`config.mk`:
```
export PLATFORM = ihp-sg13g2
export DESIGN_NAME = branch_predictor
export DESIGN_NICKNAME = d
export VERILOG_FILES = /design/src/rtl/branch_predictor.sv
export SDC_FILE = /design/constraint.sdc
export NUM_CORES = 2
export LEC_CHECK = 0
export BUFFER_PORTS_ARGS = -buffer_cell sg13g2_buf_2
export CORE_MARGIN = 20
export CORE_UTILIZATION = 55
export CTS_CLUSTER_DIAMETER = 80
export DETAILED_ROUTE_END_ITERATION = 16
export PLACE_DENSITY = 0.72
export SYNTH_ARGS = -nofsm -noshare
export SYNTH_HDL_FRONTEND = slang
export SYNTH_SLANG_ARGS = --single-unit
```
`constraint.sdc`:
```
create_clock -name clk -period 4.63 [get_ports clk]
set_input_delay 0.463 -clock clk [delete_from_list [all_inputs] [get_ports clk]]
set_output_delay 0.463 -clock clk [all_outputs]
set_load 0.005 [all_outputs]
```
`src/rtl/branch_predictor.sv`:
```
// Direct-mapped BTB with saturating direction counters, trained from ID resolution.
// Optional BP_STATS_EN adds resolved-branch and mispredict counters.
module branch_predictor #(
  parameter int ADDR_W  = 32,
  parameter int ENTRIES = 16,
  parameter int CNT_W   = 2
) (
  input  logic              clk,
  input  logic              reset,
  input  logic [ADDR_W-1:0] pc_if,
  output logic              pred_taken,
  output logic [ADDR_W-1:0] pred_next_pc,
  input  logic              id_hold,
  input  logic              id_flush,
  input  logic              res_valid,
  input  logic [ADDR_W-1:0] res_pc,
  input  logic              res_taken,
  input  logic [ADDR_W-1:0] res_target,
  output logic              mispredict,
  output logic [ADDR_W-1:0] recover_pc
`ifdef BP_STATS_EN
  ,
  output logic [31:0]       stat_branches,
  output logic [31:0]       stat_mispredicts
`endif
);

  localparam int IDX_W = $clog2(ENTRIES);
  localparam int TAG_W = ADDR_W - IDX_W - 2;
  localparam logic [CNT_W-1:0] CNT_WT  = CNT_W'(1) << (CNT_W - 1);
  localparam logic [CNT_W-1:0] CNT_WNT = CNT_WT - CNT_W'(1);
  localparam logic [CNT_W-1:0] CNT_MAX = {CNT_W{1'b1}};

  logic              valid_q  [ENTRIES];
  logic              valid_d  [ENTRIES];
  logic [TAG_W-1:0]  tag_q    [ENTRIES];
  logic [TAG_W-1:0]  tag_d    [ENTRIES];
  logic [ADDR_W-1:0] target_q [ENTRIES];
  logic [ADDR_W-1:0] target_d [ENTRIES];
  logic [CNT_W-1:0]  cnt_q    [ENTRIES];
  logic [CNT_W-1:0]  cnt_d    [ENTRIES];

  logic              p_taken_q, p_taken_d;
  logic [ADDR_W-1:0] p_target_q, p_target_d;

  logic [IDX_W-1:0]  if_idx, res_idx;
  logic [TAG_W-1:0]  if_tag, res_tag;
  logic              if_hit, res_hit;
  logic              q, stale;
  logic              unused_low_bits;

  assign unused_low_bits = ^{pc_if[1:0], res_pc[1:0]};

  assign if_idx  = pc_if[IDX_W+1:2];
  assign if_tag  = pc_if[ADDR_W-1:IDX_W+2];
  assign res_idx = res_pc[IDX_W+1:2];
  assign res_tag = res_pc[ADDR_W-1:IDX_W+2];

  assign if_hit  = valid_q[if_idx] && (tag_q[if_idx] == if_tag);
  assign res_hit = valid_q[res_idx] && (tag_q[res_idx] == res_tag);

  assign pred_taken   = if_hit & cnt_q[if_idx][CNT_W-1];
  assign pred_next_pc = pred_taken ? target_q[if_idx] : pc_if + ADDR_W'(4);

  assign q     = res_valid & ~id_hold;
  // A taken prediction reaching ID on a non-branch must redirect back to the fall-through path.
  assign stale = ~res_valid & ~id_hold & p_taken_q;

  assign mispredict = reset &
                      ((q & ((res_taken != p_taken_q) |
                             (res_taken & (res_target != p_target_q)))) | stale);
  assign recover_pc = (res_taken & res_valid) ? res_target : res_pc + ADDR_W'(4);

  always_comb begin
    valid_d    = valid_q;
    tag_d      = tag_q;
    target_d   = target_q;
    cnt_d      = cnt_q;
    p_taken_d  = p_taken_q;
    p_target_d = p_target_q;

    if (!id_hold) begin
      if (id_flush) begin
        p_taken_d  = 1'b0;
        p_target_d = '0;
      end else begin
        p_taken_d  = pred_taken;
        p_target_d = pred_next_pc;
      end
    end

    if (q) begin
      if (res_hit) begin
        if (res_taken) begin
          target_d[res_idx] = res_target;
          if (cnt_q[res_idx] != CNT_MAX) cnt_d[res_idx] = cnt_q[res_idx] + CNT_W'(1);
        end else if (cnt_q[res_idx] != '0) begin
          cnt_d[res_idx] = cnt_q[res_idx] - CNT_W'(1);
        end
      end else if (res_taken) begin
        valid_d[res_idx]  = 1'b1;
        tag_d[res_idx]    = res_tag;
        target_d[res_idx] = res_target;
        cnt_d[res_idx]    = CNT_WT;
      end
    end else if (stale && res_hit) begin
      valid_d[res_idx] = 1'b0;
    end
  end

  always_ff @(posedge clk or negedge reset) begin
    if (!reset) begin
      for (int i = 0; i < ENTRIES; i++) begin
        valid_q[i]  <= 1'b0;
        tag_q[i]    <= '0;
        target_q[i] <= '0;
        cnt_q[i]    <= CNT_WNT;
      end
      p_taken_q  <= 1'b0;
      p_target_q <= '0;
    end else begin
      valid_q    <= valid_d;
      tag_q      <= tag_d;
      target_q   <= target_d;
      cnt_q      <= cnt_d;
      p_taken_q  <= p_taken_d;
      p_target_q <= p_target_d;
    end
  end

`ifdef BP_STATS_EN
  logic [31:0] stat_branches_q, stat_branches_d;
  logic [31:0] stat_mispredicts_q, stat_mispredicts_d;

  always_comb begin
    stat_branches_d    = stat_branches_q + {31'd0, q};
    stat_mispredicts_d = stat_mispredicts_q + {31'd0, mispredict};
  end

  always_ff @(posedge clk or negedge reset) begin
    if (!reset) begin
      stat_branches_q    <= '0;
      stat_mispredicts_q <= '0;
    end else begin
      stat_branches_q    <= stat_branches_d;
      stat_mispredicts_q <= stat_mispredicts_d;
    end
  end

  assign stat_branches    = stat_branches_q;
  assign stat_mispredicts = stat_mispredicts_q;
`endif

endmodule

```
`ihp-sg13g2_excerpts/config.mk`:
```
# Excerpt of ihp-sg13g2/config.mk
# The design's config.mk overrides what is set with ?=.
export DONT_USE_CELLS += \
sg13g2_lgcp_1 \
sg13g2_sighold \
sg13g2_slgcp_1 \
sg13g2_dfrbp_2
export MIN_ROUTING_LAYER    ?= Metal2
export MAX_ROUTING_LAYER    ?= Metal5
```
`ihp-sg13g2_excerpts/tech.lef`:
```
# Excerpt of ihp-sg13g2/lef/sg13g2_tech.lef
LAYER Metal2
  TYPE ROUTING ;
  DIRECTION VERTICAL ;
  PITCH 0.48 ;
  WIDTH 0.20 ;
END Metal2
LAYER Metal3
  TYPE ROUTING ;
  DIRECTION HORIZONTAL ;
  PITCH 0.42 ;
  WIDTH 0.20 ;
END Metal3
LAYER Metal4
  TYPE ROUTING ;
  DIRECTION VERTICAL ;
  PITCH 0.48 ;
  WIDTH 0.20 ;
END Metal4
LAYER Metal5
  TYPE ROUTING ;
  DIRECTION HORIZONTAL ;
  PITCH 0.42 ;
  WIDTH 0.20 ;
END Metal5
# Excerpt of ihp-sg13g2/lef/sg13g2_stdcell.lef
SITE CoreSite
  CLASS CORE ;
  SIZE 0.48 BY 3.78 ;
END CoreSite
```
`ihp-sg13g2_excerpts/setRC.tcl`:
```
# Excerpt of ihp-sg13g2/setRC.tcl
# kohm/um and pF/um, for estimates until the routed wires are extracted.
set_layer_rc -layer Metal2 -resistance 2.53519E-03 -capacitance 1.69121E-04
set_layer_rc -layer Metal3 -resistance 1.54329E-03 -capacitance 1.82832E-04
set_layer_rc -layer Metal4 -resistance 6.31424E-04 -capacitance 1.66454E-04
set_layer_rc -layer Metal5 -resistance 6.84051E-04 -capacitance 8.57431E-05
set_wire_rc -signal -resistance 2.07259E-03 -capacitance 1.73072E-04
set_wire_rc -clock -resistance 2.48603E-03 -capacitance 1.44812E-04
```
`ihp-sg13g2_excerpts/cells.lib`:
```
/* An excerpt, not the whole library; the values are those that the flow read. Cells: for some kinds
   of gate, the type with the most total area after synthesis. It also covers part of the worst
   setup path after synthesis. Some of that path's arcs have their delay table, with only the index
   points near the path's slews and loads. Of an arc's conditions, only those that set its delay on
   the path are kept. Everything else is left out. */
/* ihp-sg13g2/lib/sg13g2_stdcell_typ_1p20V_25C.lib */
library (sg13g2_stdcell_typ_1p20V_25C) {
  delay_model : table_lookup;
  capacitive_load_unit (1,pf);
  leakage_power_unit : "1pW";
  time_unit : "1ns";
  voltage_unit : "1V";
  nom_temperature : 25;
  nom_voltage : 1.2;
  operating_conditions (sg13g2_stdcell_typ_1p20V_25C) {
    process : 1;
    temperature : 25;
    voltage : 1.2;
  }
  lu_table_template (TIMING_DELAY_7x7ds1) {
    variable_1 : input_net_transition;
    variable_2 : total_output_net_capacitance;
  }
  cell (sg13g2_a21oi_2) {
    area : 14.5152;
    pin (Y) {
      direction : "output";
      function : "!((A1*A2)+B1)";
      timing () {
        related_pin : "A2";
        timing_sense : negative_unate;
        timing_type : combinational;
        cell_fall (TIMING_DELAY_7x7ds1) {
          index_1 ("0.0186, 0.0966");
          index_2 ("0.001, 0.0468");
          values ( \
            "0.0407251, 0.137925", \
            "0.0687005, 0.175312" \
          );
        }
      }
    }
    pin (A1) {
      direction : "input";
      capacitance : 0.00581304;
    }
    pin (A2) {
      direction : "input";
      capacitance : 0.00608028;
    }
    pin (B1) {
      direction : "input";
      capacitance : 0.00564011;
    }
  }
  cell (sg13g2_and4_1) {
    area : 14.5152;
    pin (X) {
      direction : "output";
      function : "(A*B*C*D)";
      timing () {
        related_pin : "C";
        timing_sense : positive_unate;
        timing_type : combinational;
        cell_rise (TIMING_DELAY_7x7ds1) {
          index_1 ("0.0186, 0.0966");
          index_2 ("0.001, 0.0234, 0.039");
          values ( \
            "0.135677, 0.218892, 0.264012", \
            "0.163985, 0.247489, 0.292928" \
          );
        }
      }
    }
    pin (A) {
      direction : "input";
      capacitance : 0.00236977;
    }
    pin (B) {
      direction : "input";
      capacitance : 0.00249579;
    }
    pin (C) {
      direction : "input";
      capacitance : 0.00249119;
    }
    pin (D) {
      direction : "input";
      capacitance : 0.00249915;
    }
  }
  cell (sg13g2_buf_8) {
    area : 23.5872;
    pin (X) {
      direction : "output";
      function : "A";
      timing () {
        related_pin : "A";
        timing_sense : positive_unate;
        timing_type : combinational;
        cell_rise (TIMING_DELAY_7x7ds1) {
          index_1 ("0.0186, 0.0966, 0.174");
          index_2 ("0.001, 0.1872, 0.312");
          values ( \
            "0.0558704, 0.128711, 0.172578", \
            "0.0936785, 0.167695, 0.211413", \
            "0.118276, 0.194256, 0.23788" \
          );
        }
      }
    }
    pin (A) {
      direction : "input";
      capacitance : 0.00856578;
    }
  }
  cell (sg13g2_dfrbpq_1) {
    area : 48.9888;
    cell_leakage_power : 510.516;
    pin (Q) {
      direction : "output";
      function : "IQ";
    }
    pin (CLK) {
      direction : "input";
      capacitance : 0.00276968;
    }
    pin (D) {
      direction : "input";
      capacitance : 0.00141962;
    }
    pin (RESET_B) {
      direction : "input";
      capacitance : 0.00508666;
    }
    ff (IQ,IQN) {
      clear : "RESET_B'";
      clocked_on : "CLK";
      next_state : "D";
    }
  }
  cell (sg13g2_mux4_1) {
    area : 38.1024;
    cell_leakage_power : 464.975;
    pin (X) {
      direction : "output";
      function : "(A0*(!S0*!S1))+(A1*(S0*!S1))+(A2*(!S0*S1))+(A3*(S0*S1))";
    }
    pin (A0) {
      direction : "input";
      capacitance : 0.0027824;
    }
    pin (A1) {
      direction : "input";
      capacitance : 0.00275974;
    }
    pin (A2) {
      direction : "input";
      capacitance : 0.00278105;
    }
    pin (A3) {
      direction : "input";
      capacitance : 0.00284281;
    }
    pin (S0) {
      direction : "input";
      capacitance : 0.00824878;
    }
    pin (S1) {
      direction : "input";
      capacitance : 0.00501805;
    }
  }
  cell (sg13g2_nand2_1) {
    area : 7.2576;
    cell_leakage_power : 81.2456;
    pin (Y) {
      direction : "output";
      function : "!(A*B)";
    }
    pin (A) {
      direction : "input";
      capacitance : 0.00288593;
    }
    pin (B) {
      direction : "input";
      capacitance : 0.00297812;
    }
  }
  cell (sg13g2_nand4_1) {
    area : 10.8864;
    pin (Y) {
      direction : "output";
      function : "!(A*B*C*D)";
      timing () {
        related_pin : "D";
        timing_sense : negative_unate;
        timing_type : combinational;
        cell_fall (TIMING_DELAY_7x7ds1) {
          index_1 ("0.0186, 0.0966, 0.174, 0.3294");
          index_2 ("0.001, 0.0234");
          values ( \
            "0.0829563, 0.26089", \
            "0.108794, 0.289985", \
            "0.1265, 0.313436", \
            "0.15249, 0.354015" \
          );
        }
      }
    }
    pin (A) {
      direction : "input";
      capacitance : 0.00287103;
    }
    pin (B) {
      direction : "input";
      capacitance : 0.00301034;
    }
    pin (C) {
      direction : "input";
      capacitance : 0.00302907;
    }
    pin (D) {
      direction : "input";
      capacitance : 0.00299934;
    }
  }
  cell (sg13g2_nor4_2) {
    area : 21.7728;
    pin (Y) {
      direction : "output";
      function : "!(A+B+C+D)";
      timing () {
        related_pin : "D";
        timing_sense : negative_unate;
        timing_type : combinational;
        cell_rise (TIMING_DELAY_7x7ds1) {
          index_1 ("0.0186, 0.0966");
          index_2 ("0.001, 0.0468");
          values ( \
            "0.0622659, 0.339914", \
            "0.0865372, 0.365531" \
          );
        }
      }
    }
    pin (A) {
      direction : "input";
      capacitance : 0.00575888;
    }
    pin (B) {
      direction : "input";
      capacitance : 0.00571716;
    }
    pin (C) {
      direction : "input";
      capacitance : 0.00567206;
    }
    pin (D) {
      direction : "input";
      capacitance : 0.00553397;
    }
  }
  cell (sg13g2_o21ai_1) {
    area : 9.072;
    cell_leakage_power : 126.64;
    pin (Y) {
      direction : "output";
      function : "!((A1+A2)*B1)";
    }
    pin (A1) {
      direction : "input";
      capacitance : 0.00337155;
    }
    pin (A2) {
      direction : "input";
      capacitance : 0.0033406;
    }
    pin (B1) {
      direction : "input";
      capacitance : 0.00320963;
    }
  }
  cell (sg13g2_xnor2_1) {
    area : 14.5152;
    pin (Y) {
      direction : "output";
      function : "!(A^B)";
      timing () {
        related_pin : "B";
        timing_sense : positive_unate;
        timing_type : combinational;
        when : "A";
        cell_rise (TIMING_DELAY_7x7ds1) {
          index_1 ("0.0186, 0.0966");
          index_2 ("0.001, 0.0234");
          values ( \
            "0.0680719, 0.134896", \
            "0.100331, 0.168662" \
          );
        }
      }
    }
    pin (A) {
      direction : "input";
      capacitance : 0.00562179;
    }
    pin (B) {
      direction : "input";
      capacitance : 0.00508831;
    }
  }
}
```
Cells and area after synthesis, for the excerpt's cell types
instances and area
  cell type         number  total area (µm²)
  dfrbpq_1          1009    49429.7
  mux4_1            394     15012.3
  o21ai_1           333     3021.0
  nand2_1           411     2982.9
  xnor2_1           113     1640.2
  buf_8             35      825.6
  nand4_1           43      468.1
  and4_1            11      159.7
  nor4_2            2       43.5
  a21oi_2           1       14.5
  other types (27)  1706    22405.2
  total             4058    96002.7

Cell delays on the worst setup path before layout
OpenSTA, ideal clock, no wires.

launch
  path kind = input -> output
  arrival at the input port = 0.4630 ns

arc by arc
  cell type  timing arc  edge in and out  input slew (ns)  output load (pF)  cell delay (ns)
  buf_8      A to X      rise to rise     0.0000           0.0151            0.0524
  and4_1     D to X      rise to rise     0.0203           0.0039            0.1508
  buf_4      A to X      rise to rise     0.0421           0.0133            0.0935
  and4_1     C to X      rise to rise     0.0317           0.0087            0.1691
  buf_8      A to X      rise to rise     0.0608           0.0108            0.0802
  nand4_1    D to Y      rise to fall     0.0211           0.0036            0.1040
  buf_4      A to X      fall to fall     0.0794           0.0161            0.1022
  nor4_2     D to Y      fall to rise     0.0293           0.0113            0.1282
  nand4_1    D to Y      rise to fall     0.1585           0.0026            0.1360
  buf_2      A to X      fall to fall     0.0748           0.0133            0.1040
  nor3_2     C to Y      fall to rise     0.0352           0.0139            0.1098
  and4_1     D to X      rise to rise     0.1323           0.0039            0.1878
  buf_4      A to X      rise to rise     0.0428           0.0139            0.0943
  and4_1     D to X      rise to rise     0.0323           0.0051            0.1598
  xnor2_1    B to Y      rise to rise     0.0472           0.0062            0.0955
  a21oi_2    A2 to Y     rise to fall     0.0847           0.0050            0.0736

at the end point
  arrival time = 2.3042 ns
  data required time = 4.1670 ns
  slack = 1.8628 ns

==> summary.md <==
| Metric | Value |
|---|---|
| Final setup viols | `0` |
| CTS root buf | `buf_16` |
| Clk_skew | `0.0158 ns` |
| Setup_tns | `0 ns` |
| Fraction of layout instances using a drive strength above 1 | `8.65%` |
| Sequential fraction of the synthesis area | `51.5%` |
| Top Ports | `168` |
| Post-route ant nets | `0` |
| CP Data Required Time | `4.17 ns` |
| Max cap viols | `0` |
| Drt total wl | `226000 um` |
| Top-count cell post-synth | `dfrbpq_1` |
| Final nets | `4744` |
| Clock transition at path regs | `0.02 ns` |
| Total track usage | `13.6%` |
| Commonest cells in the synthesized netlist | `1009 x dfrbpq_1, 753 x mux2_1, 411 x nand2_1` |
| Top post-synthesis cells by area | `dfrbpq_1 51%, mux4_1 16%, mux2_1 14%` |
| Synthesized cell area | `96000 um^2` |
| Tapcell count | `0` |
| Final worst path period need | `4.05 ns` |
| Area leader, netlist | `dfrbpq_1` |
| Clock sink total | `1009` |
| Failing checks | `max-fanout violations` |
| Resized cells post-CTS | `0` |
| DR WL Metal4 | `10300 um` |
| Slew Viols, Final | `0` |
| Vias in the first global route | `37700` |
| Worst Path Max Fanout | `8` |
| CTS tree | `built` |
| Initial Utilization | `55.8%` |
| Final hold vios | `0` |
| Final period utilization | `87.6%` |
| Crit path launch type | `input pin` |
| Pin count of the biggest net entering global routing | `17` |
| Total CTS buffers | `177` |
| Status | `finished with violations` |
| DR WL Metal3 | `106000 um` |
| Slew @ Worst Pin | `0.850 ns` |
| Placed cell count | `4463` |
| Die X | `458 um` |
| Die height | `458 um` |
| Initial antenna violation count | `1` |
| Finished Layout Cells | `4646` |
| LEAKAGE | `4960 nW` |
| WS Path Type | `in -> out` |
| Crit. End Element | `output pin` |
| Maximum vdd ir drop | `5120 uV` |
| Hold crit path type | `in -> reg` |
| Post-CTS setup buffer count | `0` |
| Synth Warn # | `1` |
| Post-synth top area share | `51.5%` |
| Core area | `172000 um^2` |
| Rows | `109` |
| Worst EP arrival | `3.59 ns` |
| Dominant synthesized flop cell | `dfrbpq_1` |
| WL per Instance | `48.5 um` |
| Die area | `210000 um^2` |
| Routed length on Metal2 | `108000 um` |
| Overflow after GRT | `0` |
| H-tree depth | `5` |
| GPL Wtd Cong | `0.549` |
| RSZ-0062 raised after global routing | `no` |
| # fillers | `7751` |
| Area Overhead vs Synth | `10.5%` |
| Pwr Density | `232 nW/um^2` |
| Hold buffers post-CTS | `0` |
| Max-fanout violation count | `1` |
| Fmax | `0.247 GHz` |
| HPWL after DPL | `173000 um` |
| CTS max path bufs | `4` |
| Syn Inst Count | `4058` |
| Synth Net Count | `4160` |
| Diodes inserted | `0` |
| Mapped Avg Cell Area | `23.7 um^2` |
| Max-slew headroom | `66.1%` |
| Initial detailed-routing violation count | `2494` |
| Vias | `36500` |
| Yosys cell types | `37` |
| First-pass GRT wire length | `322000 um` |
| Drt via density | `7.85` |
| FF+latch count, synth | `1009` |
| Detailed Routing Iterations Pass 1 | `5` |
| Port Buffer Count | `167` |
| Clock Latency Late Sink | `0.41 ns` |
| Residual DRC count | `0` |
==> state kept, by name, summed over array words and instances, names as in the netlist <==
register and count:
tag_q 416, target_q 512, p_target_q 32, p_taken_q 1, cnt_q 32, valid_q 16
==> metrics by stage <==
stage / setup WS [ns] / hold slack [ns] / area (um^2) / total power, mW / util (%)
5_1_grt: 0.294 / 0.194 / 106000 / 25.1 / 61.7
3_3_place_gp: 0.643 / 0.282 / 98000 / 16.2 / 57.0
6_report: 0.576 / 0.288 / 106000 / 24.6 / 61.7
2_1_floorplan: 1.86 / 0.270 / 96000 / 15.4 / -
3_5_place_dp: 0.580 / 0.288 / 98000 / 16.3 / 57.0
4_1_cts: 0.584 / 0.156 / 106000 / 24.5 / 61.7
==> cells in the final DEF, fill, tap and decap left out, types with 111 or more instances in the layout <==
cell / Yosys / routed
mux2_1: 753 / 753
dfrbpq_1: 1009 / 1009
buf_16: 1 / 178
mux4_1: 394 / 394
nand2_1: 411 / 411
buf_1: 260 / 661
xnor2_1: 113 / 113
o21ai_1: 333 / 333
buf_2: 89 / 208
nand3_1: 111 / 111
==> worst max-delay path, stage by stage <==
cell and delay, ns:
buf_2 0.17, buf_8 0.15, buf_1 0.17, buf_1 0.32, mux4_1 0.34, mux4_1 0.24, xnor2_1 0.16, nand4_1 0.12
or3_1 0.17, nor4_1 0.22, buf_2 0.20, buf_1 0.18, buf_1 0.18, buf_1 0.20, mux2_1 0.21, buf_2 0.08
==> where the power goes <==
part | internal [mW] | switching [mW]
combinational | 1.31 | 1.12
sequential | 13.3 | 0.511
clock | 5.60 | 2.76
total | 20.2 | 4.39
==> cells by family after synthesis <==
family                 count (synthesis)  synth area share [%]
buffers and inverters                511                  5.24
XOR/XNOR                             132                  2.00
multiplexers                        1147                  29.9
AND/OR/NAND/NOR                      823                  7.15
flip-flops                          1009                  51.5
AO/OA/AOI/OAI                        436                  4.26
==> worst paths after layout <==
check / from / to / slack (ns) / cells after the start
worst min register to register: tag_q[24]$_DFFE_PN0P_ / tag_q[24]$_DFFE_PN0P_ / 0.29 / 2
worst min-delay path: pc_if[0] / p_target_q[0]$_DFFE_PN0N_ / 0.29 / 3
worst max-delay path: pc_if[2] / pred_next_pc[18] / 0.58 / 16
max in group asynchronous: reset / target_q[392]$_DFFE_PN0P_ / 2.67 / 8
min in group asynchronous: reset / tag_q[308]$_DFFE_PN0P_ / 0.60 / 2
worst max register to register: tag_q[214]$_DFFE_PN0P_ / tag_q[247]$_DFFE_PN0P_ / 1.40 / 13
==> area by class of cell <==
type / instances / area (um^2) / area share [%]
clock buffer: 178 / 8070 / 7.61
clock inverter: 5 / 34.5 / 0.0325
inverter: 41 / 230 / 0.217
multi-input combinational: 2538 / 41500 / 39.2
sequential: 1009 / 49400 / 46.6
timing repair buffer: 875 / 6790 / 6.40
==> per-layer routing <==
| layer | up-vias | part of all wire (%) | track usage (%) |
|---|---|---|---|
| Metal5 | - | 0.52 | 0.216 |
| Metal1 | 17200 | - | - |
| Metal2 | 18100 | 48 | 31.3 |
| Metal4 | 38 | 4.6 | 0.434 |
| Metal3 | 1217 | 47 | 23.1 |
(Power assumes the default switching activity.)
